This run uses the ASAP7 PDK with modified .lib files. The gates' delay, capacitance and power values were changed, so the results differ from those of the original ASAP7. The other PDK files (.lef, .gds, wire RC) are unchanged.

<file path="src/rtl/rr_arbiter_pkg.sv">
// Shared constants and helpers for the round-robin arbiter.
// Optional lock feature is controlled by RR_ARB_LOCK_EN.
package arb_pkg;

  localparam int N_MAX = 64;

  // The index width is at least one bit, so N=1 still gets a usable index port.
  function automatic int calc_iw(input int n);
    return (n <= 1) ? 1 : $clog2(n);
  endfunction

endpackage

</file>
<file path="src/rtl/rr_arbiter_if.sv">
// Request/grant bundle between requesters and rr_arbiter.
// lock_i is present only when RR_ARB_LOCK_EN is defined.
interface rr_arbiter_if
  import arb_pkg::*;
#(
  parameter int N = 32
) ();
  localparam int IW = calc_iw(N);

  logic [N-1:0]  req_i;
`ifdef RR_ARB_LOCK_EN
  logic [N-1:0]  lock_i;
`endif
  logic [N-1:0]  gnt_o;
  logic [IW-1:0] gnt_idx_o;
  logic          gnt_valid_o;

  modport slave (
`ifdef RR_ARB_LOCK_EN
    input  lock_i,
`endif
    input  req_i,
    output gnt_o, gnt_idx_o, gnt_valid_o
  );

  modport master (
`ifdef RR_ARB_LOCK_EN
    output lock_i,
`endif
    output req_i,
    input  gnt_o, gnt_idx_o, gnt_valid_o
  );
endinterface

</file>
<file path="src/rtl/rr_arbiter_prio_enc.sv">
// Rotating priority encoder: the first set req bit at or above ptr_i wins,
// wrapping to bit 0. Purely combinational.
module prio_enc_rot
  import arb_pkg::*;
#(
  parameter  int N  = 32,
  localparam int IW = calc_iw(N)
) (
  input  logic [N-1:0]  req_i,
  input  logic [IW-1:0] ptr_i,
  output logic [N-1:0]  win_oh_o,
  output logic [IW-1:0] win_idx_o,
  output logic          win_vld_o
);

  logic [2*N-1:0] dbl;

  // Lower copy is masked below ptr; the upper copy supplies the wrapped bits.
  always_comb begin
    dbl = {req_i, req_i};
    for (int i = 0; i < N; i++)
      if (i < int'(ptr_i)) dbl[i] = 1'b0;

    win_vld_o = 1'b0;
    win_idx_o = '0;
    for (int i = 0; i < 2*N; i++) begin
      if (!win_vld_o && dbl[i]) begin
        win_vld_o = 1'b1;
        win_idx_o = IW'((i >= N) ? (i - N) : i);
      end
    end

    win_oh_o = win_vld_o ? (N'(1) << win_idx_o) : '0;
  end

endmodule

</file>
<file path="src/rtl/rr_arbiter.sv">
// Round-robin arbiter with registered one-hot grant and encoded index.
// Define RR_ARB_LOCK_EN to add lock_i with a MAX_HOLD-bounded grant hold.
module rr_arbiter
  import arb_pkg::*;
#(
  parameter int N        = 32,
  parameter int MAX_HOLD = 8
) (
  input  logic         clk,
  input  logic         reset_n,
  rr_arbiter_if.slave  bus
);

  localparam int IW = calc_iw(N);

  if (N < 1 || N > N_MAX) begin : g_bad_n
    $error("rr_arbiter: N out of range");
  end
  if (MAX_HOLD < 1) begin : g_bad_hold
    $error("rr_arbiter: MAX_HOLD must be >= 1");
  end

  logic [IW-1:0] ptr_q, ptr_d;
  logic [N-1:0]  gnt_q, gnt_d;
  logic [IW-1:0] idx_q, idx_d;
  logic          vld_q, vld_d;

  logic [N-1:0]  win_oh;
  logic [IW-1:0] win_idx;
  logic          win_vld;

  prio_enc_rot #(.N(N)) u_enc (
    .req_i     (bus.req_i),
    .ptr_i     (ptr_q),
    .win_oh_o  (win_oh),
    .win_idx_o (win_idx),
    .win_vld_o (win_vld)
  );

`ifdef RR_ARB_LOCK_EN
  localparam int HW = (MAX_HOLD < 2) ? 1 : $clog2(MAX_HOLD + 1);
  logic [HW-1:0] hold_q, hold_d;
  logic          keep;

  // The current holder keeps the grant only while it requests, locks and has budget left.
  assign keep = vld_q && |(bus.req_i & gnt_q) && |(bus.lock_i & gnt_q)
                && (hold_q < HW'(MAX_HOLD - 1));
`endif

  always_comb begin
    gnt_d = win_oh;
    idx_d = win_idx;
    vld_d = win_vld;
    ptr_d = ptr_q;
    if (win_vld)
      ptr_d = (win_idx == IW'(N - 1)) ? '0 : IW'(win_idx + 1'b1);
`ifdef RR_ARB_LOCK_EN
    hold_d = '0;
    if (keep) begin
      gnt_d  = gnt_q;
      idx_d  = idx_q;
      vld_d  = 1'b1;
      ptr_d  = ptr_q;
      hold_d = hold_q + 1'b1;
    end
`endif
  end

  always_ff @(posedge clk or negedge reset_n) begin
    if (!reset_n) begin
      ptr_q <= '0;
      gnt_q <= '0;
      idx_q <= '0;
      vld_q <= 1'b0;
    end else begin
      ptr_q <= ptr_d;
      gnt_q <= gnt_d;
      idx_q <= idx_d;
      vld_q <= vld_d;
    end
  end

`ifdef RR_ARB_LOCK_EN
  always_ff @(posedge clk or negedge reset_n) begin
    if (!reset_n) hold_q <= '0;
    else          hold_q <= hold_d;
  end
`endif

  assign bus.gnt_o       = gnt_q;
  assign bus.gnt_idx_o   = idx_q;
  assign bus.gnt_valid_o = vld_q;

endmodule

</file>
<file path="src/flat_wrapper.sv">
// flat-port wrapper written by rule: the top's interface ports become plain ports
module rr_arbiter_flat import arb_pkg::*;
#(
  parameter int N        = 32,
  parameter int MAX_HOLD = 8
)
  (clk, reset_n, bus_req_i, bus_gnt_o, bus_gnt_idx_o, bus_gnt_valid_o);
  rr_arbiter_if #(.N(N)) bus_i ();
  input  logic clk;
  input  logic reset_n;
  input wire logic [$bits(bus_i.req_i)-1:0] bus_req_i;
  output wire logic [$bits(bus_i.gnt_o)-1:0] bus_gnt_o;
  output wire logic [$bits(bus_i.gnt_idx_o)-1:0] bus_gnt_idx_o;
  output wire logic [$bits(bus_i.gnt_valid_o)-1:0] bus_gnt_valid_o;
  assign bus_i.req_i = bus_req_i;
  assign bus_gnt_o = bus_i.gnt_o;
  assign bus_gnt_idx_o = bus_i.gnt_idx_o;
  assign bus_gnt_valid_o = bus_i.gnt_valid_o;
  rr_arbiter #(.N(N), .MAX_HOLD(MAX_HOLD)) u_core (.clk(clk), .reset_n(reset_n), .bus(bus_i));
endmodule
</file>
<file path="config.mk">
export PLATFORM = asap7
export DESIGN_NAME = rr_arbiter_flat
export DESIGN_NICKNAME = d
export VERILOG_FILES = /design/src/rtl/rr_arbiter_pkg.sv /design/src/rtl/rr_arbiter_if.sv /design/src/rtl/rr_arbiter_prio_enc.sv /design/src/rtl/rr_arbiter.sv /design/src/flat_wrapper.sv
export SDC_FILE = /design/constraint.sdc
export NUM_CORES = 1
export LEC_CHECK = 0
export ABC_AREA = 0
export BUFFER_PORTS_ARGS = -buffer_cell BUFx4_ASAP7_75t_R
export CORE_MARGIN = 2.5
export CORE_UTILIZATION = 40
export CORNER = TC
export CTS_CLUSTER_SIZE = 40
export DETAILED_ROUTE_END_ITERATION = 6
export REMOVE_ABC_BUFFERS = 1
export SLEW_MARGIN = 30
export SYNTH_ARGS = -nofsm -noshare
export SYNTH_HDL_FRONTEND = slang
export SYNTH_SLANG_ARGS = --single-unit
export TC_NLDM_LIB_FILES = /design/modified/asap7sc7p5t_AO_RVT_TT_nldm_211120.lib /design/modified/asap7sc7p5t_INVBUF_RVT_TT_nldm_220122.lib /design/modified/asap7sc7p5t_OA_RVT_TT_nldm_211120.lib /design/modified/asap7sc7p5t_SIMPLE_RVT_TT_nldm_211120.lib /design/modified/asap7sc7p5t_SEQ_RVT_TT_nldm_220123.lib
export TNS_END_PERCENT = 100
</file>
<file path="constraint.sdc">
# times in ps, capacitances in fF
create_clock -name clk -period 350 [get_ports clk]
set_clock_uncertainty 10 [all_clocks]
set_input_delay 35 -clock clk [delete_from_list [all_inputs] [get_ports clk]]
set_output_delay 35 -clock clk [all_outputs]
set_load 2 [all_outputs]
</file>
<file path="asap7_excerpts/config.mk">
# Some lines of asap7/config.mk
# A value set with ?= is a default, which the design's own settings replace.
export DONT_USE_CELLS          = *x1p*_ASAP7* *xp*_ASAP7*
export DONT_USE_CELLS          += SDF* ICG*
export PLACE_DENSITY ?= 0.60
export MIN_ROUTING_LAYER       ?= M2
export MIN_CLK_ROUTING_LAYER   ?= M4
export MAX_ROUTING_LAYER       ?= M7
</file>
<file path="asap7_excerpts/tech.lef">
# Some lines of asap7/lef/asap7_tech_1x_201209.lef
LAYER M2
  TYPE ROUTING ;
  DIRECTION HORIZONTAL ;
  WIDTH 0.018 ;
  PITCH 0.045 0.036 ;
END M2
LAYER M3
  TYPE ROUTING ;
  DIRECTION VERTICAL ;
  PITCH 0.036 ;
  WIDTH 0.018 ;
END M3
LAYER M4
  TYPE ROUTING ;
  DIRECTION HORIZONTAL ;
  PITCH 0.048 ;
  WIDTH 0.024 ;
END M4
LAYER M5
  TYPE ROUTING ;
  DIRECTION VERTICAL ;
  PITCH 0.048 ;
  WIDTH 0.024 ;
END M5
LAYER M6
  TYPE ROUTING ;
  DIRECTION HORIZONTAL ;
  PITCH 0.064 ;
  WIDTH 0.032 ;
END M6
LAYER M7
  TYPE ROUTING ;
  DIRECTION VERTICAL ;
  PITCH 0.064 ;
  WIDTH 0.032 ;
  TYPE ROUTING ;
  DIRECTION VERTICAL ;
END M7
# Some lines of asap7/lef/asap7sc7p5t_28_R_1x_220121a.lef
SITE asap7sc7p5t
  CLASS CORE ;
  SIZE 0.054 BY 0.270 ;
END asap7sc7p5t
</file>
<file path="asap7_excerpts/setRC.tcl">
# Some lines of asap7/setRC.tcl
# Resistance in kohm and capacitance in fF, per um of wire. Final timing uses extracted values instead.
set_layer_rc -layer M2 -resistance 4.62311E-02 -capacitance 1.84542E-01
set_layer_rc -layer M3 -resistance 3.63251E-02 -capacitance 1.53955E-01
set_layer_rc -layer M4 -resistance 2.03083E-02 -capacitance 1.89434E-01
set_layer_rc -layer M5 -resistance 1.93005E-02 -capacitance 1.71593E-01
set_layer_rc -layer M6 -resistance 1.18619E-02 -capacitance 1.76146E-01
set_layer_rc -layer M7 -resistance 1.25311E-02 -capacitance 1.47030E-01
set_wire_rc -signal -resistance 3.23151E-02 -capacitance 1.73323E-01
set_wire_rc -clock -resistance 5.13971E-02 -capacitance 1.44549E-01
</file>
<file path="asap7_excerpts/modified/cells.lib">
/* modified .lib: these are not the original PDK's values */
/* An excerpt, not the whole library; the values are the modified ones that the flow read. Cells:
   for some kinds of gate, the type with the most total area after synthesis (run 1). Some cells of
   the worst setup path after synthesis (run 1) are included. Delay tables are given for some arcs
   of that path, cut to the rows and columns near its slews and loads. The other tables are samples,
   cut to their first index points. All files have the units and conditions of the first. Everything
   else is left out. */
/* /design/modified/asap7sc7p5t_AO_RVT_TT_nldm_211120.lib (modified) */
library (asap7sc7p5t_AO_RVT_TT_nldm_211120) {
  delay_model : table_lookup;
  capacitive_load_unit (1,ff);
  leakage_power_unit : "1pW";
  time_unit : "1ps";
  voltage_unit : "1V";
  input_threshold_pct_fall : 50;
  input_threshold_pct_rise : 50;
  nom_voltage : 0.7;
  output_threshold_pct_fall : 50;
  output_threshold_pct_rise : 50;
  slew_lower_threshold_pct_fall : 10;
  slew_lower_threshold_pct_rise : 10;
  slew_upper_threshold_pct_fall : 90;
  slew_upper_threshold_pct_rise : 90;
  lu_table_template (delay_template_7x7_x1) {
    variable_1 : input_net_transition;
    variable_2 : total_output_net_capacitance;
  }
  cell (AO21x1_ASAP7_75t_R) {
    area : 0.08748;
    leakage_power () {
      value : 140.746;
    }
    pin (Y) {
      direction : output;
      function : "(A1 * A2) + (B)";
    }
    pin (A1) {
      direction : input;
      capacitance : 0.522663;
    }
    pin (A2) {
      direction : input;
      capacitance : 0.535819;
    }
    pin (B) {
      direction : input;
      capacitance : 0.536493;
    }
  }
  cell (AOI21x1_ASAP7_75t_R) {
    area : 0.11664;
    pin (Y) {
      direction : output;
      function : "(!A1 * !B) + (!A2 * !B)";
      timing () {
        related_pin : "A1";
        timing_sense : negative_unate;
        timing_type : combinational;
        cell_fall (delay_template_7x7_x1) {
          index_1 ("5, 10");
          index_2 ("5.76, 11.52");
          values ( \
            "19.3585, 33.4007", \
            "20.7118, 34.7517" \
          );
        }
      }
    }
    pin (A1) {
      direction : input;
      capacitance : 1.04577;
    }
    pin (A2) {
      direction : input;
      capacitance : 0.905492;
    }
    pin (B) {
      direction : input;
      capacitance : 1.06631;
    }
  }
}
/* /design/modified/asap7sc7p5t_INVBUF_RVT_TT_nldm_220122.lib (modified) */
library (asap7sc7p5t_INVBUF_RVT_TT_nldm_211120) {
  lu_table_template (delay_template_7x7_x1) {
    variable_1 : input_net_transition;
    variable_2 : total_output_net_capacitance;
  }
  power_lut_template (power_template_7x7_x1) {
    variable_1 : input_transition_time;
    variable_2 : total_output_net_capacitance;
  }
  cell (BUFx6f_ASAP7_75t_R) {
    area : 0.1458;
    leakage_power () {
      value : 577.074;
    }
    pin (Y) {
      direction : output;
      function : "A";
      timing () {
        related_pin : "A";
        timing_sense : positive_unate;
        timing_type : combinational;
        cell_fall (delay_template_7x7_x1) {
          index_1 ("20, 40, 80");
          index_2 ("2.88, 5.76, 11.52");
          values ( \
            "15.7327, 17.3744, 20.1626", \
            "20.1825, 21.9057, 24.7907", \
            "26.3281, 28.2038, 31.2093" \
          );
        }
      }
    }
    pin (A) {
      direction : input;
      capacitance : 1.33519;
    }
  }
  cell (INVx1_ASAP7_75t_R) {
    area : 0.04374;
    leakage_power () {
      value : 71.6223;
    }
    pin (Y) {
      direction : output;
      function : "!A";
      internal_power () {
        related_pin : "A";
        rise_power (power_template_7x7_x1) {
          index_1 ("5, 10");
          index_2 ("0.72, 1.44");
          values ( \
            "0.128871, 0.132242", \
            "0.123211, 0.126392" \
          );
        }
      }
    }
    pin (A) {
      direction : input;
      capacitance : 0.51454;
    }
  }
  cell (INVx6_ASAP7_75t_R) {
    area : 0.11664;
    pin (Y) {
      direction : output;
      function : "!A";
      timing () {
        related_pin : "A";
        timing_sense : negative_unate;
        timing_type : combinational;
        cell_rise (delay_template_7x7_x1) {
          index_1 ("40, 80");
          index_2 ("5.76, 11.52");
          values ( \
            "11.9295, 16.269", \
            "16.0804, 22.0383" \
          );
        }
      }
    }
    pin (A) {
      direction : input;
      capacitance : 2.89043;
    }
  }
}
/* /design/modified/asap7sc7p5t_OA_RVT_TT_nldm_211120.lib (modified) */
library (asap7sc7p5t_OA_RVT_TT_nldm_211120) {
  lu_table_template (delay_template_7x7_x1) {
    variable_1 : input_net_transition;
    variable_2 : total_output_net_capacitance;
  }
  cell (OA21x2_ASAP7_75t_R) {
    area : 0.10206;
    leakage_power () {
      value : 419.66;
    }
    pin (Y) {
      direction : output;
      function : "(A1 * B) + (A2 * B)";
      timing () {
        related_pin : "A1";
        timing_sense : positive_unate;
        timing_type : combinational;
        cell_rise (delay_template_7x7_x1) {
          index_1 ("5, 10");
          index_2 ("1.44, 2.88");
          values ( \
            "16.6176, 19.523", \
            "17.8158, 20.7193" \
          );
        }
      }
    }
    pin (A1) {
      direction : input;
      capacitance : 0.665621;
    }
    pin (A2) {
      direction : input;
      capacitance : 0.701869;
    }
    pin (B) {
      direction : input;
      capacitance : 0.687185;
    }
  }
}
/* /design/modified/asap7sc7p5t_SIMPLE_RVT_TT_nldm_211120.lib (modified) */
library (asap7sc7p5t_SIMPLE_RVT_TT_nldm_211120) {
  lu_table_template (delay_template_7x7_x1) {
    variable_1 : input_net_transition;
    variable_2 : total_output_net_capacitance;
  }
  power_lut_template (power_template_7x7_x1) {
    variable_1 : input_transition_time;
    variable_2 : total_output_net_capacitance;
  }
  cell (AND3x1_ASAP7_75t_R) {
    area : 0.08748;
    leakage_power () {
      value : 155.17;
    }
    pin (Y) {
      direction : output;
      function : "(A * B * C)";
      internal_power () {
        related_pin : "C";
        rise_power (power_template_7x7_x1) {
          index_1 ("5, 10, 20");
          index_2 ("0.72, 1.44");
          values ( \
            "0.110572, 0.115396", \
            "0.106936, 0.111538", \
            "0.101576, 0.105751" \
          );
        }
      }
    }
    pin (A) {
      direction : input;
      capacitance : 0.589755;
    }
    pin (B) {
      direction : input;
      capacitance : 0.553015;
    }
    pin (C) {
      direction : input;
      capacitance : 0.55229;
    }
  }
  cell (AND5x1_ASAP7_75t_R) {
    area : 0.11664;
    pin (Y) {
      direction : output;
      function : "(A * B * C * D * E)";
      timing () {
        related_pin : "C";
        timing_sense : positive_unate;
        timing_type : combinational;
        cell_rise (delay_template_7x7_x1) {
          index_1 ("10, 20, 40");
          index_2 ("5.76, 11.52");
          values ( \
            "40.3005, 56.0722", \
            "41.6011, 57.37", \
            "44.0168, 59.8004" \
          );
        }
      }
    }
    pin (A) {
      direction : input;
      capacitance : 0.515454;
    }
    pin (B) {
      direction : input;
      capacitance : 0.467662;
    }
    pin (C) {
      direction : input;
      capacitance : 0.466734;
    }
    pin (D) {
      direction : input;
      capacitance : 0.468173;
    }
    pin (E) {
      direction : input;
      capacitance : 0.505024;
    }
  }
  cell (NAND2x1_ASAP7_75t_R) {
    area : 0.08748;
    leakage_power () {
      value : 108.57;
    }
    pin (Y) {
      direction : output;
      function : "(!A) + (!B)";
    }
    pin (A) {
      direction : input;
      capacitance : 1.0892;
    }
    pin (B) {
      direction : input;
      capacitance : 1.08936;
    }
  }
  cell (NAND3x1_ASAP7_75t_R) {
    area : 0.16038;
    pin (Y) {
      direction : output;
      function : "(!A) + (!B) + (!C)";
      timing () {
        related_pin : "B";
        timing_sense : negative_unate;
        timing_type : combinational;
        cell_rise (delay_template_7x7_x1) {
          index_1 ("10, 20");
          index_2 ("0.72, 1.44");
          values ( \
            "14.0917, 17.1626", \
            "17.7166, 20.803" \
          );
        }
      }
    }
    pin (A) {
      direction : input;
      capacitance : 1.42294;
    }
    pin (B) {
      direction : input;
      capacitance : 1.38636;
    }
    pin (C) {
      direction : input;
      capacitance : 1.3288;
    }
  }
  cell (NOR2x1_ASAP7_75t_R) {
    area : 0.08748;
    leakage_power () {
      value : 128.018;
    }
    pin (Y) {
      direction : output;
      function : "(!A * !B)";
      timing () {
        related_pin : "A";
        timing_sense : negative_unate;
        timing_type : combinational;
        cell_rise (delay_template_7x7_x1) {
          index_1 ("5, 10");
          index_2 ("0.72, 1.44, 2.88");
          values ( \
            "7.88173, 10.2644, 14.9582", \
            "9.15863, 11.5601, 16.2783" \
          );
        }
      }
    }
    pin (A) {
      direction : input;
      capacitance : 1.06144;
    }
    pin (B) {
      direction : input;
      capacitance : 1.07821;
    }
  }
  cell (OR3x1_ASAP7_75t_R) {
    area : 0.08748;
    leakage_power () {
      value : 192.634;
    }
    pin (Y) {
      direction : output;
      function : "(A) + (B) + (C)";
    }
    pin (A) {
      direction : input;
      capacitance : 0.490952;
    }
    pin (B) {
      direction : input;
      capacitance : 0.459041;
    }
    pin (C) {
      direction : input;
      capacitance : 0.459279;
    }
  }
  cell (OR5x1_ASAP7_75t_R) {
    area : 0.11664;
    pin (Y) {
      direction : output;
      function : "(A) + (B) + (C) + (D) + (E)";
      timing () {
        related_pin : "B";
        timing_sense : positive_unate;
        timing_type : combinational;
        cell_fall (delay_template_7x7_x1) {
          index_1 ("5, 10");
          index_2 ("1.44, 2.88");
          values ( \
            "26.8844, 31.247", \
            "27.533, 31.8771" \
          );
        }
      }
    }
    pin (A) {
      direction : input;
      capacitance : 0.428829;
    }
    pin (B) {
      direction : input;
      capacitance : 0.389824;
    }
    pin (C) {
      direction : input;
      capacitance : 0.388445;
    }
    pin (D) {
      direction : input;
      capacitance : 0.388968;
    }
    pin (E) {
      direction : input;
      capacitance : 0.419934;
    }
  }
  cell (TIEHIx1_ASAP7_75t_R) {
    area : 0.04374;
    leakage_power () {
      value : 1.21003;
    }
    pin (H) {
      direction : output;
      function : "1";
    }
  }
  cell (XNOR2x2_ASAP7_75t_R) {
    area : 0.16038;
    leakage_power () {
      value : 264.921;
    }
    pin (Y) {
      direction : output;
      function : "(A * B) + (!A * !B)";
      timing () {
        related_pin : "A";
        timing_sense : positive_unate;
        timing_type : combinational;
        when : "B";
        cell_rise (delay_template_7x7_x1) {
          index_1 ("5, 10, 20");
          index_2 ("1.44, 2.88");
          values ( \
            "17.205, 20.1086", \
            "18.1121, 21.0153", \
            "19.8784, 22.772" \
          );
        }
      }
    }
    pin (A) {
      direction : input;
      capacitance : 1.10883;
    }
    pin (B) {
      direction : input;
      capacitance : 1.072;
    }
  }
}
/* /design/modified/asap7sc7p5t_SEQ_RVT_TT_nldm_220123.lib (modified) */
library (asap7sc7p5t_SEQ_RVT_TT_nldm_220123) {
  lu_table_template (delay_template_7x7) {
    variable_1 : input_net_transition;
    variable_2 : total_output_net_capacitance;
  }
  power_lut_template (passive_power_template_7x1) {
    variable_1 : input_transition_time;
  }
  cell (DFFASRHQNx1_ASAP7_75t_R) {
    area : 0.37908;
    leakage_power () {
      value : 516.513;
    }
    pin (QN) {
      direction : output;
      function : "IQN";
      timing () {
        related_pin : "CLK";
        timing_sense : non_unate;
        timing_type : rising_edge;
        cell_fall (delay_template_7x7) {
          index_1 ("5, 10, 20");
          index_2 ("5.76, 11.52");
          values ( \
            "62.9033, 79.7628", \
            "64.2521, 81.1153", \
            "66.8754, 83.74" \
          );
        }
      }
    }
    pin (CLK) {
      direction : input;
      capacitance : 0.518447;
      internal_power () {
        when : "(!D * !RESETN * !SETN * !QN)";
        rise_power (passive_power_template_7x1) {
          index_1 ("5, 10, 20");
          values ( \
            "0.309736, 0.306365, 0.300704" \
          );
        }
      }
    }
    pin (D) {
      direction : input;
      capacitance : 0.62908;
    }
    pin (RESETN) {
      direction : input;
      capacitance : 0.828565;
    }
    pin (SETN) {
      direction : input;
      capacitance : 1.20898;
    }
    ff (IQN,IQNN) {
      clear : "!SETN";
      clocked_on : "CLK";
      next_state : "!D";
      preset : "!RESETN";
    }
  }
}
</file>
# results with the modified .lib
## After elaboration in Yosys (flattened, before gate mapping)

Cells that the tools add are included.

| cells by class | value |
|---|---|
| add/sub/neg operators | 1 |
| shift-type cells | 1 |
| multiplexer cells | 160 |
| eq/ne operators | 1 |
| order comparisons | 31 |
| reductions and logical operators | 126 |

Operators by type and width:

| cell | count |
|---|---|
| $mux 5 | 63 |
| $mux 1 | 96 |
| $lt 5x5->1 const A | 15 |
| $logic_and 1x1->1 | 63 |
| $logic_not 1->1 | 63 |
| $lt 4x5->1 const A | 8 |
| $mux 32 | 1 |
| $shl 1x5->32 const A | 1 |
| $lt 3x5->1 const A | 4 |
| $lt 1x5->1 const A | 2 |
| $lt 2x5->1 const A | 2 |
| $add 5x1->5 const B | 1 |
| $eq 5x5->1 const B | 1 |

| storage, ports and cells | value |
|---|---|
| output and inout bits | 38 |
| input bits | 34 |
| register bits | 43 |

## Logic depth before layout (Yosys ltp)

Gate-level depths: netlist (run 1).

| depth | value |
|---|---|
| depth after elaboration | 194 |
| depth in mapped cells | 14 |
| gate-level depth less buffers | 10 |

## Cells and area by module

Synthesis (run 1) repeated with hierarchy kept, for this count alone.

| unflattened totals | value |
|---|---|
| cell total of the unflattened synthesis | 410 |
| area total of the unflattened synthesis | 50.024 um^2 |

By module, submodules not included:

| module | area each (um^2) | sequential area each (um^2) | instances | cells each |
|---|---|---|---|---|
| prio_enc_rot | 29.729 | 0.000 | 1 | 306 |
| rr_arbiter | 20.295 | 16.300 | 1 | 104 |

## Worst setup path after synthesis (run 1)

No wires, ideal clock.

| timing | value |
|---|---|
| path kind | register to register |
| start point | reg u_core.ptr_q[2] |
| end point | reg u_core.ptr_q[3] |
| slack | 4.7 ps |
| data arrival time | 321.1 ps |
| period minus slack after synthesis | 345.3 ps |
| cell stages (with the launch flop) | 14 |
| path through | DFFASRHQNx1 > BUFx6f > OR5x1 > NAND3x1 > AND5x1 > AND4x2 > AND3x4 > AND3x4 > BUFx12f > AOI21x1 > INVx6 > AO21x1 > AO32x1 > BUFx3 |

| between the ends | value |
|---|---|
| longest elaborated chain between the ends | 194 |

RTL lines:

| element | RTL line | RTL |
|---|---|---|
| start: declaration | rr_arbiter.sv:23 | `logic [IW-1:0] ptr_q, ptr_d;` |
| start signal: assignment | rr_arbiter.sv:76 | `ptr_q <= ptr_d;` |
| $lt 1x5->1 | rr_arbiter_prio_enc.sv:22 | `if (i < int'(ptr_i)) dbl[i] = 1'b0;` |
| $mux 1 | rr_arbiter_prio_enc.sv:22 |  |
| $mux 1 | rr_arbiter_prio_enc.sv:27 | `if (!win_vld_o && dbl[i]) begin` |
| $logic_not 1->1 | rr_arbiter_prio_enc.sv:27 |  |
| $logic_and 1x1->1 | rr_arbiter_prio_enc.sv:27 |  |
| $mux 1 | rr_arbiter_prio_enc.sv:27 |  |
| $logic_not 1->1 | rr_arbiter_prio_enc.sv:27 |  |
| $logic_and 1x1->1 | rr_arbiter_prio_enc.sv:27 |  |
| (+179 left out) | n/a |  |
| $logic_and 1x1->1 | rr_arbiter_prio_enc.sv:27 |  |
| $mux 1 | rr_arbiter_prio_enc.sv:27 |  |
| $logic_not 1->1 | rr_arbiter_prio_enc.sv:27 |  |
| $logic_and 1x1->1 | rr_arbiter_prio_enc.sv:27 |  |
| $mux 5 (*) | rr_arbiter_prio_enc.sv:27 |  |
| net u_core.idx_d[3] | rr_arbiter.sv:25 | `logic [IW-1:0] idx_q, idx_d;` |
| $add 5x1->5 / $eq 5x5->1 (equally long branches) | rr_arbiter.sv:56 | `ptr_d = (win_idx == IW'(N - 1)) ? '0 : IW'(win_idx + 1'b1);` |
| $mux 5 (*) | rr_arbiter.sv:56 |  |

The timed path passes the listed nets; every way through them passes the cells marked *.
A chain may end at the register's enable or synchronous reset.

## Worst setup path after layout (run 1)

| timing | value |
|---|---|
| start point | reg u_core.ptr_q[1] |
| end point | reg u_core.gnt_q[26] (netlist: u_core.bus.gnt_o[26]) |

| between the ends | value |
|---|---|
| longest elaborated chain between the ends | 194 |

RTL lines:

| element | RTL line | RTL |
|---|---|---|
| $lt 1x5->1 | rr_arbiter_prio_enc.sv:22 |  |
| $mux 1 | rr_arbiter_prio_enc.sv:22 |  |
| $mux 1 | rr_arbiter_prio_enc.sv:27 |  |
| $logic_not 1->1 | rr_arbiter_prio_enc.sv:27 |  |
| $logic_and 1x1->1 | rr_arbiter_prio_enc.sv:27 |  |
| $mux 1 | rr_arbiter_prio_enc.sv:27 |  |
| $logic_not 1->1 | rr_arbiter_prio_enc.sv:27 |  |
| $logic_and 1x1->1 | rr_arbiter_prio_enc.sv:27 |  |
| (+180 left out) | n/a |  |
| $mux 1 | rr_arbiter_prio_enc.sv:27 |  |
| $logic_not 1->1 | rr_arbiter_prio_enc.sv:27 |  |
| $logic_and 1x1->1 | rr_arbiter_prio_enc.sv:27 |  |
| $mux 5 (*) | rr_arbiter_prio_enc.sv:27 |  |
| net u_core.idx_d[4] | rr_arbiter.sv:25 |  |
| $shl 1x5->32 (*) | rr_arbiter_prio_enc.sv:33 | `win_oh_o = win_vld_o ? (N'(1) << win_idx_o) : '0;` |
| $mux 32 (*) | rr_arbiter_prio_enc.sv:33 |  |
| net u_core.gnt_d[26] | rr_arbiter.sv:24 | `logic [N-1:0] gnt_q, gnt_d;` |
| end signal: assignment | rr_arbiter.sv:77 | `gnt_q <= gnt_d;` |
| end: declaration | rr_arbiter.sv:24 |  |

Marks and branches as above.

## Cells and area after synthesis (run 1), for the excerpt's cell types

Instances and area:

| library cell | count | total area (um^2) |
|---|---|---|
| DFFASRHQNx1 | 43 | 16.300 |
| INVx1 | 68 | 2.974 |
| AND3x1 | 28 | 2.449 |
| NOR2x1 | 25 | 2.187 |
| AO21x1 | 24 | 2.100 |
| OR3x1 | 21 | 1.837 |
| OA21x2 | 13 | 1.327 |
| BUFx6f | 9 | 1.312 |
| AOI21x1 | 11 | 1.283 |
| NAND2x1 | 13 | 1.137 |
| NAND3x1 | 4 | 0.642 |
| OR5x1 | 5 | 0.583 |
| AND5x1 | 3 | 0.350 |
| XNOR2x2 | 1 | 0.160 |
| INVx6 | 1 | 0.117 |
| TIEHIx1 | 1 | 0.044 |
| types not in the excerpt (30) | 140 | 16.359 |
| total | 410 | 51.161 |

## Slew, load and delay along the worst setup path after synthesis (run 1)

No wires, ideal clock.

| start of the path | value |
|---|---|
| path kind | register to register |
| clock arrival at the launching flip-flop | 0.0 ps |

Arcs:

| library cell | pins | transitions | input transition (ps) | output load (fF) | arc delay (ps) |
|---|---|---|---|---|---|
| DFFASRHQNx1 | CLK -> QN | rise -> fall | 0.0 | 5.92 | 62.0 |
| BUFx6f | A -> Y | fall -> fall | 44.8 | 5.73 | 22.6 |
| OR5x1 | B -> Y | fall -> fall | 9.3 | 1.87 | 28.7 |
| NAND3x1 | B -> Y | fall -> rise | 14.8 | 0.47 | 14.7 |
| AND5x1 | C -> Y | rise -> rise | 17.2 | 1.10 | 28.5 |
| AND4x2 | C -> Y | rise -> rise | 13.4 | 3.74 | 29.5 |
| AND3x4 | A -> Y | rise -> rise | 18.3 | 4.23 | 20.9 |
| AND3x4 | A -> Y | rise -> rise | 11.7 | 2.60 | 18.0 |
| BUFx12f | A -> Y | rise -> rise | 9.3 | 6.37 | 12.6 |
| AOI21x1 | A1 -> Y | rise -> fall | 7.3 | 7.59 | 24.4 |
| INVx6 | A -> Y | fall -> rise | 44.3 | 7.32 | 13.6 |
| AO21x1 | B -> Y | rise -> rise | 15.5 | 0.38 | 13.5 |
| AO32x1 | B2 -> Y | rise -> rise | 7.2 | 0.70 | 19.8 |
| BUFx3 | A -> Y | rise -> rise | 11.8 | 0.63 | 12.1 |

| end of the path | value |
|---|---|
| data arrival time | 321.1 ps |
| required time | 325.8 ps |
| slack | 4.7 ps |

# results with the modified .lib
==> results of run 1 <==
registers in the layout (all words and copies together), names as in the netlist:
name and flops:
u_core.bus.gnt_idx_o 5, u_core.bus.gnt_valid_o 1, u_core.bus.gnt_o 32, u_core.ptr_q 5
worst register-to-register path, stage by stage, from the launching register on:
cell and delay, ps:
DFFASRHQNx1 50, BUFx6f 20, AO21x2 38, AO32x1 29, AOI211x1 27, AND4x2 35
AND3x4 22, AO32x2 32, AOI21x1 20, INVx2 16, AND2x2 17, AND3x1 16
stage by stage:
step | cell area, µm² | utilization [%] | std cells | worst slack, ps
final | 63.7 | 51.3 | 616 | 6.25
after global routing | 63.7 | 51.3 | 616 | 0.132
after CTS | 63.6 | 51.2 | 615 | 5.34
after detailed placement | 62.2 | 50.0 | 605 | 9.33
after global placement | 62.2 | 50.0 | 605 | 13.3
after floorplan | 50.3 | - | 431 | -47.2
logic make-up after synthesis:
logic type | Yosys count | share of synthesized area [%]
simple gates | 177 | 33.9
compound gates | 97 | 22.5
buf+inv | 91 | 11.3
flops | 43 | 31.9
xor+xnor | 1 | 0.313
other cells | 1 | 0.0855
report_power, final:
part	internal (µW)	total, µW	leakage [µW]	switching [µW]
Clock	70.5	129	0.00200	58.2
Combinational	397	778	0.0646	381
Sequential	168	177	0.0116	9.12
Total	635	1080	0.0782	448
timing repair:
action	4_1_cts	5_1_grt
endpoints found under the hold margin	22	0
endpoints found under the setup margin	0	11
hold buffers	2	0
gates resized for setup	0	2
setup buffers	0	1
cell type report:
class | instances | area, µm² | area share [%]
flip-flops and latches | 43 | 16.3 | 25.6
clock inverters | 2 | 0.408 | 0.641
clock buffers | 6 | 0.831 | 1.30
multi-input cells | 275 | 29.0 | 45.6
repair buffers | 95 | 9.72 | 15.3
tie cells | 43 | 1.88 | 2.95
well taps | 82 | 2.39 | 3.75
inverters | 70 | 3.15 | 4.94
per-layer routing:
metal / track usage, % / up-vias
M1: - / 1632
M2: 12.3 / 2205
M3: 11.2 / 228
M4: 2.17 / 38
M5: 1.59 / 0
M6: 0 / 0
M7: 0 / -
worst max path at each step:
stage,start,endpoint,depth (start not counted)
4_1_cts,u_core.ptr_q[1],u_core.bus.gnt_o[30],11
2_1_floorplan,u_core.ptr_q[4],u_core.ptr_q[1],9
3_3_place_gp,u_core.ptr_q[4],u_core.ptr_q[1],11
3_5_place_dp,u_core.ptr_q[1],u_core.ptr_q[1],11
5_1_grt,u_core.ptr_q[1],u_core.bus.gnt_o[26],11
6_report,u_core.ptr_q[1],u_core.bus.gnt_o[26],11
Yosys cell counts (2+ instances only):
cell / instances / area, µm²
INVx1: 68 / 2.97
NOR3x1: 6 / 0.962
AOI21x1: 11 / 1.28
AND4x1: 9 / 0.919
OA22x2: 2 / 0.292
OR5x1: 5 / 0.583
NOR2x2: 2 / 0.292
OR2x2: 13 / 1.14
BUFx6f: 9 / 1.31
BUFx3: 3 / 0.262
BUFx2: 6 / 0.437
DFFASRHQNx1: 43 / 16.3
OAI21x1: 7 / 0.816
NAND2x2: 3 / 0.437
NAND2x1: 13 / 1.14
AND3x1: 28 / 2.45
AND5x1: 3 / 0.350
AOI22x1: 2 / 0.292
OA211x2: 10 / 1.17
NOR2x1: 25 / 2.19
AND2x2: 27 / 2.36
AO211x2: 3 / 0.700
OR4x1: 14 / 1.43
AO21x2: 2 / 0.204
BUFx12f: 2 / 0.525
AO21x1: 24 / 2.10
AO32x1: 10 / 1.17
OR3x1: 21 / 1.84
OA21x2: 13 / 1.33
AND3x4: 2 / 0.408
AO221x1: 6 / 0.875
NAND3x1: 4 / 0.642
==> results.yml, run 1 <==
clock_tree:
  cts_buffer_depth: 2
  clockRootBuffer: "BUFx4"
  path_clk_slew_ps: 22
  cts_made_buffers: 5
  cts_num_sinks: 43
  cts_tree: "built"
  h-tree-depth: 2
  clkLatencyLatePin_ps: 44
placement:
  place_hpwl_um: 1060
  globalplace.congestion: 0.594
  io_buffers: 71
worst_setup_path:
  crit_fanout: 25
  critPathBufInv: 2
  reg2reg_depth: 11
  slowest_delay_ps: 50
  critPathSlowestCell: "DFFASRHQNx1"
  startpoint_type: "flop"
  timing_worst_setup_path_type: "reg2reg"
  crit_arrival_ps: 364
  r2r_start: "u_core.ptr_q[1]"
  r2r_setup_slack_ps: 6
  cp.required_ps: 370
  r2r_end: "u_core.bus.gnt_o[26]"
  path_cells: "BUFx6f, AO21x2, AO32x1, AOI211x1, AND4x2, AND3x4, AO32x2, AOI21x1, INVx2, AND2x2, AND3x1"
  cp_top_family: "compound AO/OA/AOI/OAI gates"
  endpoint_kind: "flop"
logic_synthesis:
  synth_area_um2: 51.2
  synth_ff_type: "DFFASRHQNx1"
  synthCells: 410
  postSynthAreaPerCell_um2: 0.125
  yosys_warnings: 1
  async_flop_share_pct: 100
  ys_seq_elements: 43
  ys_types: 46
  yosysSeqAreaShare_pct: 31.9
pwr:
  power.density_nw_per_um2: 17000
  p_leak_uw: 0.0782
  ir_worst_vdd_uv: 7720
  power_uw: 1080
floorplan:
  dieArea_um2: 266
  start_util_pct: 41.1
  die_h_um: 16.3
  core_area_um2: 124
  io_pins: 72
  die_w_um: 16.3
  rows: 41
hold_path:
  hp-class: "in2async"
drt:
  routed_wl_um: 1270
  wl_per_cell_um: 2.06
  routedLengthm2_um: 471
  firstDrtPassIters: 4
  viasPerCell: 6.66
  m4_length_um: 141
  remaining_drc_errors: 0
  top_layer_used: "M5"
  num_vias: 4103
  ant_nets: 0
  wl_m3_um: 607
  drtIter0Drc: 146
cells_and_area:
  antennaDiodeCount: 0
  fillers: 709
  mostFrequentLayoutCell: "BUFx4"
  drive_gt1_share_pct: 35.8
  final_net_count: 567
  area_growth_pct: 24.6
  layout_common_cells: "76 x BUFx4, 68 x INVx1, 43 x DFFASRHQNx1, 43 x TIEHIx1, 28 x AND3x1"
global_route:
  grt_max_degree: 44
  grt_usage_pct: 5.62
  grt_pass1_vias: 3776
  grt_remaining_overflow: 0
  grt_pass1_wl_um: 1980
timing:
  hold_slack_ps: 3.33
  rsz0062_at_grt: "no"
  fin_crit_ps: 344
  slew_viol_final: 0
  maxSlewHeadroom_pct: 70.7
  tightest_slew_ps: 93.9
  post-route-period-util_pct: 98.2
  finalSetupViolations: 0
  hold_viol: 0
  clock.fmax_ghz: 2.91
  setup_tns_ps: 0
run:
  maxCapViolCount: 0
status:
  status: "finished, final reports clean"
Power figures use the tool's default switching activity.
==> run 2, diff against run 1 <==
Settings changed: PLACE_DENSITY_LB_ADDON set to 0.15, REMOVE_ABC_BUFFERS 1 to unset.
# results with the modified .lib
==> run 2 against run 1 <==
Global-route usage is 0.094 points lower. Critical path depth stayed put. Sequential cell count stayed put. Clock power is 9% lower. Cell area is 1.2% lower. Largest power group unchanged. Sequential power hardly changed.
==> results.yml, run 2 (synthesis gave the netlist of run 1 again) <==
drt:
  drtIter0Drc: 117
  routed_wl_um: 1250
  num_vias: 4165
  ant_nets: 0
  m4_length_um: 131
  routedLengthm2_um: 492
  remaining_drc_errors: 0
  wl_m3_um: 584
  viasPerCell: 6.83
  wl_per_cell_um: 2.05
  firstDrtPassIters: 3
pwr:
  power.density_nw_per_um2: 16700
  power_uw: 1050
  p_leak_uw: 0.0770
  p_comb_share_pct: 72.0
  intPower_uw: 611
  clockPowerShare_pct: 11.2
  swShare_pct: 41.8
  ir_worst_vdd_uv: 8030
  pwr-share-seq_pct: 16.8
  p_switching_uw: 439
worst_setup_path:
  startpoint_type: "flop"
  slowest_delay_ps: 48
  cp_top_family: "simple AND/OR/NAND/NOR gates"
  r2r_setup_slack_ps: 6
  r2r_start: "u_core.ptr_q[1]"
  endpoint_kind: "flop"
  critPathBufInv: 2
  timing_worst_setup_path_type: "reg2reg"
  setup.worst_path.end: "u_core.bus.gnt_o[25]"
  crit_arrival_ps: 361
  critPathSlowestCell: "DFFASRHQNx1"
  cp.depth: 11
  crit_fanout: 30
  critPathMostFrequentCell: "OR3x1"
  reg2reg_depth: 11
  crit_start: "u_core.ptr_q[1]"
  r2r_end: "u_core.bus.gnt_o[25]"
  path_cells: "BUFx6f, OR2x2, AO221x1, AOI211x1, AND4x2, AND3x4, OA211x2, OR3x1, BUFx3, OR3x1, NOR2x1"
  cp.required_ps: 368
clock_tree:
  path_clk_slew_ps: 21
  clockRootBuffer: "BUFx4"
  cts_tree: "built"
  cts_num_sinks: 43
  clkLatencyLatePin_ps: 43
  cts_made_buffers: 5
  cts_buffer_depth: 2
  h-tree-depth: 2
timing:
  maxSlewHeadroom_pct: 69.6
  fin_crit_ps: 344
  rsz0062_at_grt: "no"
  hold_slack_ps: 2.27
  tightest_slew_ps: 97.4
  hold_viol: 0
  setup_tns_ps: 0
  finalSetupViolations: 0
  clock.fmax_ghz: 2.91
  slew_viol_final: 0
  post-route-period-util_pct: 98.2
cells_and_area:
  mostFrequentLayoutCell: "BUFx4"
  final_cells: 610
  drive_gt1_share_pct: 35.0
  multi_input_area_um2: 29.1
  layout_common_cells: "76 x BUFx4, 69 x INVx1, 43 x DFFASRHQNx1, 43 x TIEHIx1, 28 x AND3x1"
  final-seq-area_um2: 16.3
  fillers: 697
  area_growth_pct: 23.1
  largest_reg_flops: 32
  final_net_count: 561
  antennaDiodeCount: 0
status:
  status: "finished, final reports clean"
floorplan:
  io_pins: 72
  rows: 41
  dieArea_um2: 266
  start_util_pct: 41.1
  core_area_um2: 124
  die_h_um: 16.3
  die_w_um: 16.3
hold_path:
  hp-class: "in2reg"
global_route:
  grt_pass1_wl_um: 1930
  grt_pass1_vias: 3670
  grt_usage_pct: 5.53
  grt_max_degree: 44
  grt_remaining_overflow: 0
placement:
  place_hpwl_um: 1000
  globalplace.congestion: 0.573
  io_buffers: 71
  place_inst: 600
run:
  maxCapViolCount: 0
-- run 2: changes by cell type in the layout (fill, tap and decap cells not counted), sizes merged --
cell and delta:
INV +1, BUF -6, CKINVDC -1
-- run 2: repair_timing --
item                       in CTS  in global routing
setup endpoints to repair       0                  3
hold buffers                    1                  0
setup buffers                   0                  1
hold endpoints to repair       12                  0
gates resized for setup         0                  3
-- run 2: layout make-up --
type | instances | area share [%]
Sequential cell | 43 | 25.9
Tie cell | 43 | 2.99
Multi-Input combinational cell | 275 | 46.2
Tap cell | 82 | 3.80
Timing Repair Buffer | 89 | 14.6
Clock inverter | 2 | 0.185
Inverter | 70 | 5.00
Clock buffer | 6 | 1.32
-- run 2: through the flow --
stage / setup WS (ps) / util (%) / instance area, µm²
5_1_grt: 0.741 / 50.7 / 63.0
3_5_place_dp: 10.6 / 49.7 / 61.8
4_1_cts: 7.37 / 50.5 / 62.8
6_report: 6.39 / 50.7 / 63.0
2_1_floorplan: 4.72 / - / 53.0
3_3_place_gp: 18.0 / 49.7 / 61.8
-- run 2: power groups by stage --
| stage | clock network [µW] | registers [µW] | logic [µW] |
|---|---|---|---|
| floorplan | 0 | 185 | 645 |
| global placement | 0 | 180 | 751 |
| detailed placement | 0 | 180 | 755 |
| CTS | 119 | 177 | 757 |
| global route | 124 | 178 | 786 |
| finish | 118 | 176 | 756 |
-- run 2: worst min path at each step --
stage | start | end | cells after the start
final | bus_req_i[31] | u_core.bus.gnt_o[31] | 2
after global routing | bus_req_i[31] | u_core.bus.gnt_o[31] | 2
after CTS | bus_req_i[31] | u_core.bus.gnt_o[31] | 2
after detailed placement | reset_n | u_core.bus.gnt_o[21] | 1
after global placement | reset_n | u_core.bus.gnt_o[21] | 1
after floorplan | reset_n | u_core.bus.gnt_idx_o[0] | 0
-- run 2: worst reg2reg max path, delay by kind of cell (launching register included) --
kind / cells / stage delay, ps
AOI/OAI and AO/OA: 3 / 84
and+or+nand+nor: 6 / 141
buffers and inverters: 2 / 46
DFF: 1 / 48
-- run 2: per-layer routing --
| metal | GRT usage (%) | up-vias | part of all wire, % |
|---|---|---|---|
| M1 | - | 1620 | - |
| M2 | 13.1 | 2270 | 39 |
| M3 | 10.5 | 231 | 47 |
| M4 | 2.01 | 44 | 10 |
| M5 | 1.30 | 0 | 3.5 |
| M6 | 0 | 0 | 0 |
| M7 | 0 | - | 0 |
==> run 3, diff against run 2 <==
Settings changed: SLEW_MARGIN 30 to unset.
Clock period 350 ps to 400 ps, I/O delays scaled along.
# results with the modified .lib
==> run 3 against run 2 <==
Die area stayed put. Utilization down 0.68 points. Hold slack gained 4.5 ps. Combinational power shrank 17%. Largest power group unchanged.
==> results.yml, run 3 (synthesis gave the netlist of run 1 again) <==
cells_and_area:
  final_net_count: 555
  final_cells: 604
  antennaDiodeCount: 0
  fillers: 719
  area_growth_pct: 21.5
  layout_common_cells: "76 x BUFx4, 69 x INVx1, 43 x DFFASRHQNx1, 43 x TIEHIx1, 28 x AND3x1"
  drive_gt1_share_pct: 33.7
  mostFrequentLayoutCell: "BUFx4"
  largest_reg_flops: 32
  finish.utilization_pct: 50.0
global_route:
  grt_usage_pct: 5.63
  grt_pass1_wl_um: 1960
  grt_pass1_vias: 3792
  grt_remaining_overflow: 0
  grt_max_degree: 44
worst_setup_path:
  cp.required_ps: 419
  crit_fanout: 14
  endpoint_kind: "flop"
  startpoint_type: "flop"
  timing_worst_setup_path_type: "reg2reg"
  crit_arrival_ps: 395
hold_path:
  hp-class: "in2async"
pwr:
  intPower_uw: 512
  clockPowerShare_pct: 11.6
  pwr-share-seq_pct: 17.9
  power.density_nw_per_um2: 14300
  ir_worst_vdd_uv: 5920
  p_comb_share_pct: 70.5
  p_switching_uw: 379
  swShare_pct: 42.5
  p_leak_uw: 0.0746
drt:
  ant_nets: 0
  firstDrtPassIters: 4
  num_vias: 4160
  routed_wl_um: 1250
  wl_per_cell_um: 2.07
  remaining_drc_errors: 0
  viasPerCell: 6.89
  drtIter0Drc: 163
timing:
  slew_viol_final: 0
  hold_viol: 0
  fin_crit_ps: 376
  setup_tns_ps: 0
  hold_slack_ps: 6.81
  clock.fmax_ghz: 2.66
  timing.final.ws_setup_ps: 24.1
  tightest_slew_ps: 97.0
  rsz0062_at_grt: "no"
  maxSlewHeadroom_pct: 69.7
  post-route-period-util_pct: 94.0
  finalSetupViolations: 0
floorplan:
  dieArea_um2: 266
  die_h_um: 16.3
  start_util_pct: 41.1
  io_pins: 72
  rows: 41
  core_area_um2: 124
  die_w_um: 16.3
clock_tree:
  cts_num_sinks: 43
  cts_resized: 0
  clockRootBuffer: "BUFx4"
  h-tree-depth: 2
  cts_tree: "built"
  postCtsSetupBuffers: 0
  clkLatencyLatePin_ps: 42
  path_clk_slew_ps: 20
  cts_made_buffers: 5
  cts_buffer_depth: 2
  ctsHoldBuffers: 0
status:
  status: "finished, final reports clean"
placement:
  place_inst: 595
  pre_cts_ws_ps: 30.0
  place_hpwl_um: 1020
  globalplace.congestion: 0.613
  io_buffers: 71
run:
  maxCapViolCount: 0
## run 3: cell count changes in the layout (fill, tap and decap cells not counted), sizes merged
cell / previous run / this run
BUF: 95 / 89
## run 3: cell type report
type	count	area [µm²]	share of cell area (%)
clock buffers	6	0.831	1.34
clock inverters	2	0.117	0.188
inverters	70	3.15	5.07
multi-input cells	275	29.0	46.7
flip-flops and latches	43	16.3	26.2
well taps	82	2.39	3.85
tie cells	43	1.88	3.03
repair buffers	83	8.46	13.6
## run 3: final timing paths
path,startpoint,endpoint,slack (ps),cells past startpoint
setup / recovery,u_core.ptr_q[3],u_core.ptr_q[3],24,11
hold / removal,reset_n,u_core.bus.gnt_o[17],7,2
setup reg to reg,u_core.ptr_q[3],u_core.ptr_q[3],24,11
hold reg to reg,u_core.ptr_q[0],u_core.ptr_q[0],56,2
max in group asynchronous,reset_n,u_core.bus.gnt_o[24],340,2
min in group clk,bus_req_i[31],u_core.bus.gnt_o[31],8,2
## run 3: routing by layer
| layer | vias to the layer above | track usage [%] | wire, µm |
|---|---|---|---|
| M5 | 0 | 1.41 | 47 |
| M3 | 261 | 10.9 | 585 |
| M4 | 50 | 2.04 | 133 |
| M6 | 0 | 0 | 0 |
| M2 | 2241 | 13.0 | 487 |
| M1 | 1608 | - | - |
| M7 | - | 0 | 0 |
## run 3: power by group through the flow
stage / combinational (µW) / clock, µW / sequential [µW]
2_1_floorplan: 564 / 0 / 162
3_3_place_gp: 627 / 0 / 163
3_5_place_dp: 629 / 0 / 163
4_1_cts: 630 / 105 / 160
5_1_grt: 655 / 109 / 161
6_report: 629 / 103 / 159
## run 3: worst max-delay path: stages, from the launching register on
cell         delay, ps
DFFASRHQNx1         82
BUFx3               30
AND5x1              31
NOR3x1              18
AND5x1              22
AND4x2              17
AND3x4              19
AO222x2             38
AOI21x1             37
INVx6               14
NAND3x1             14
AO32x1              24
## run 3: through the flow
step	cell area, µm²	total power, µW
finish	62.1	891
global placement	61.1	790
CTS	62.1	895
detailed placement	61.1	791
global route	62.1	925
floorplan	53.0	726
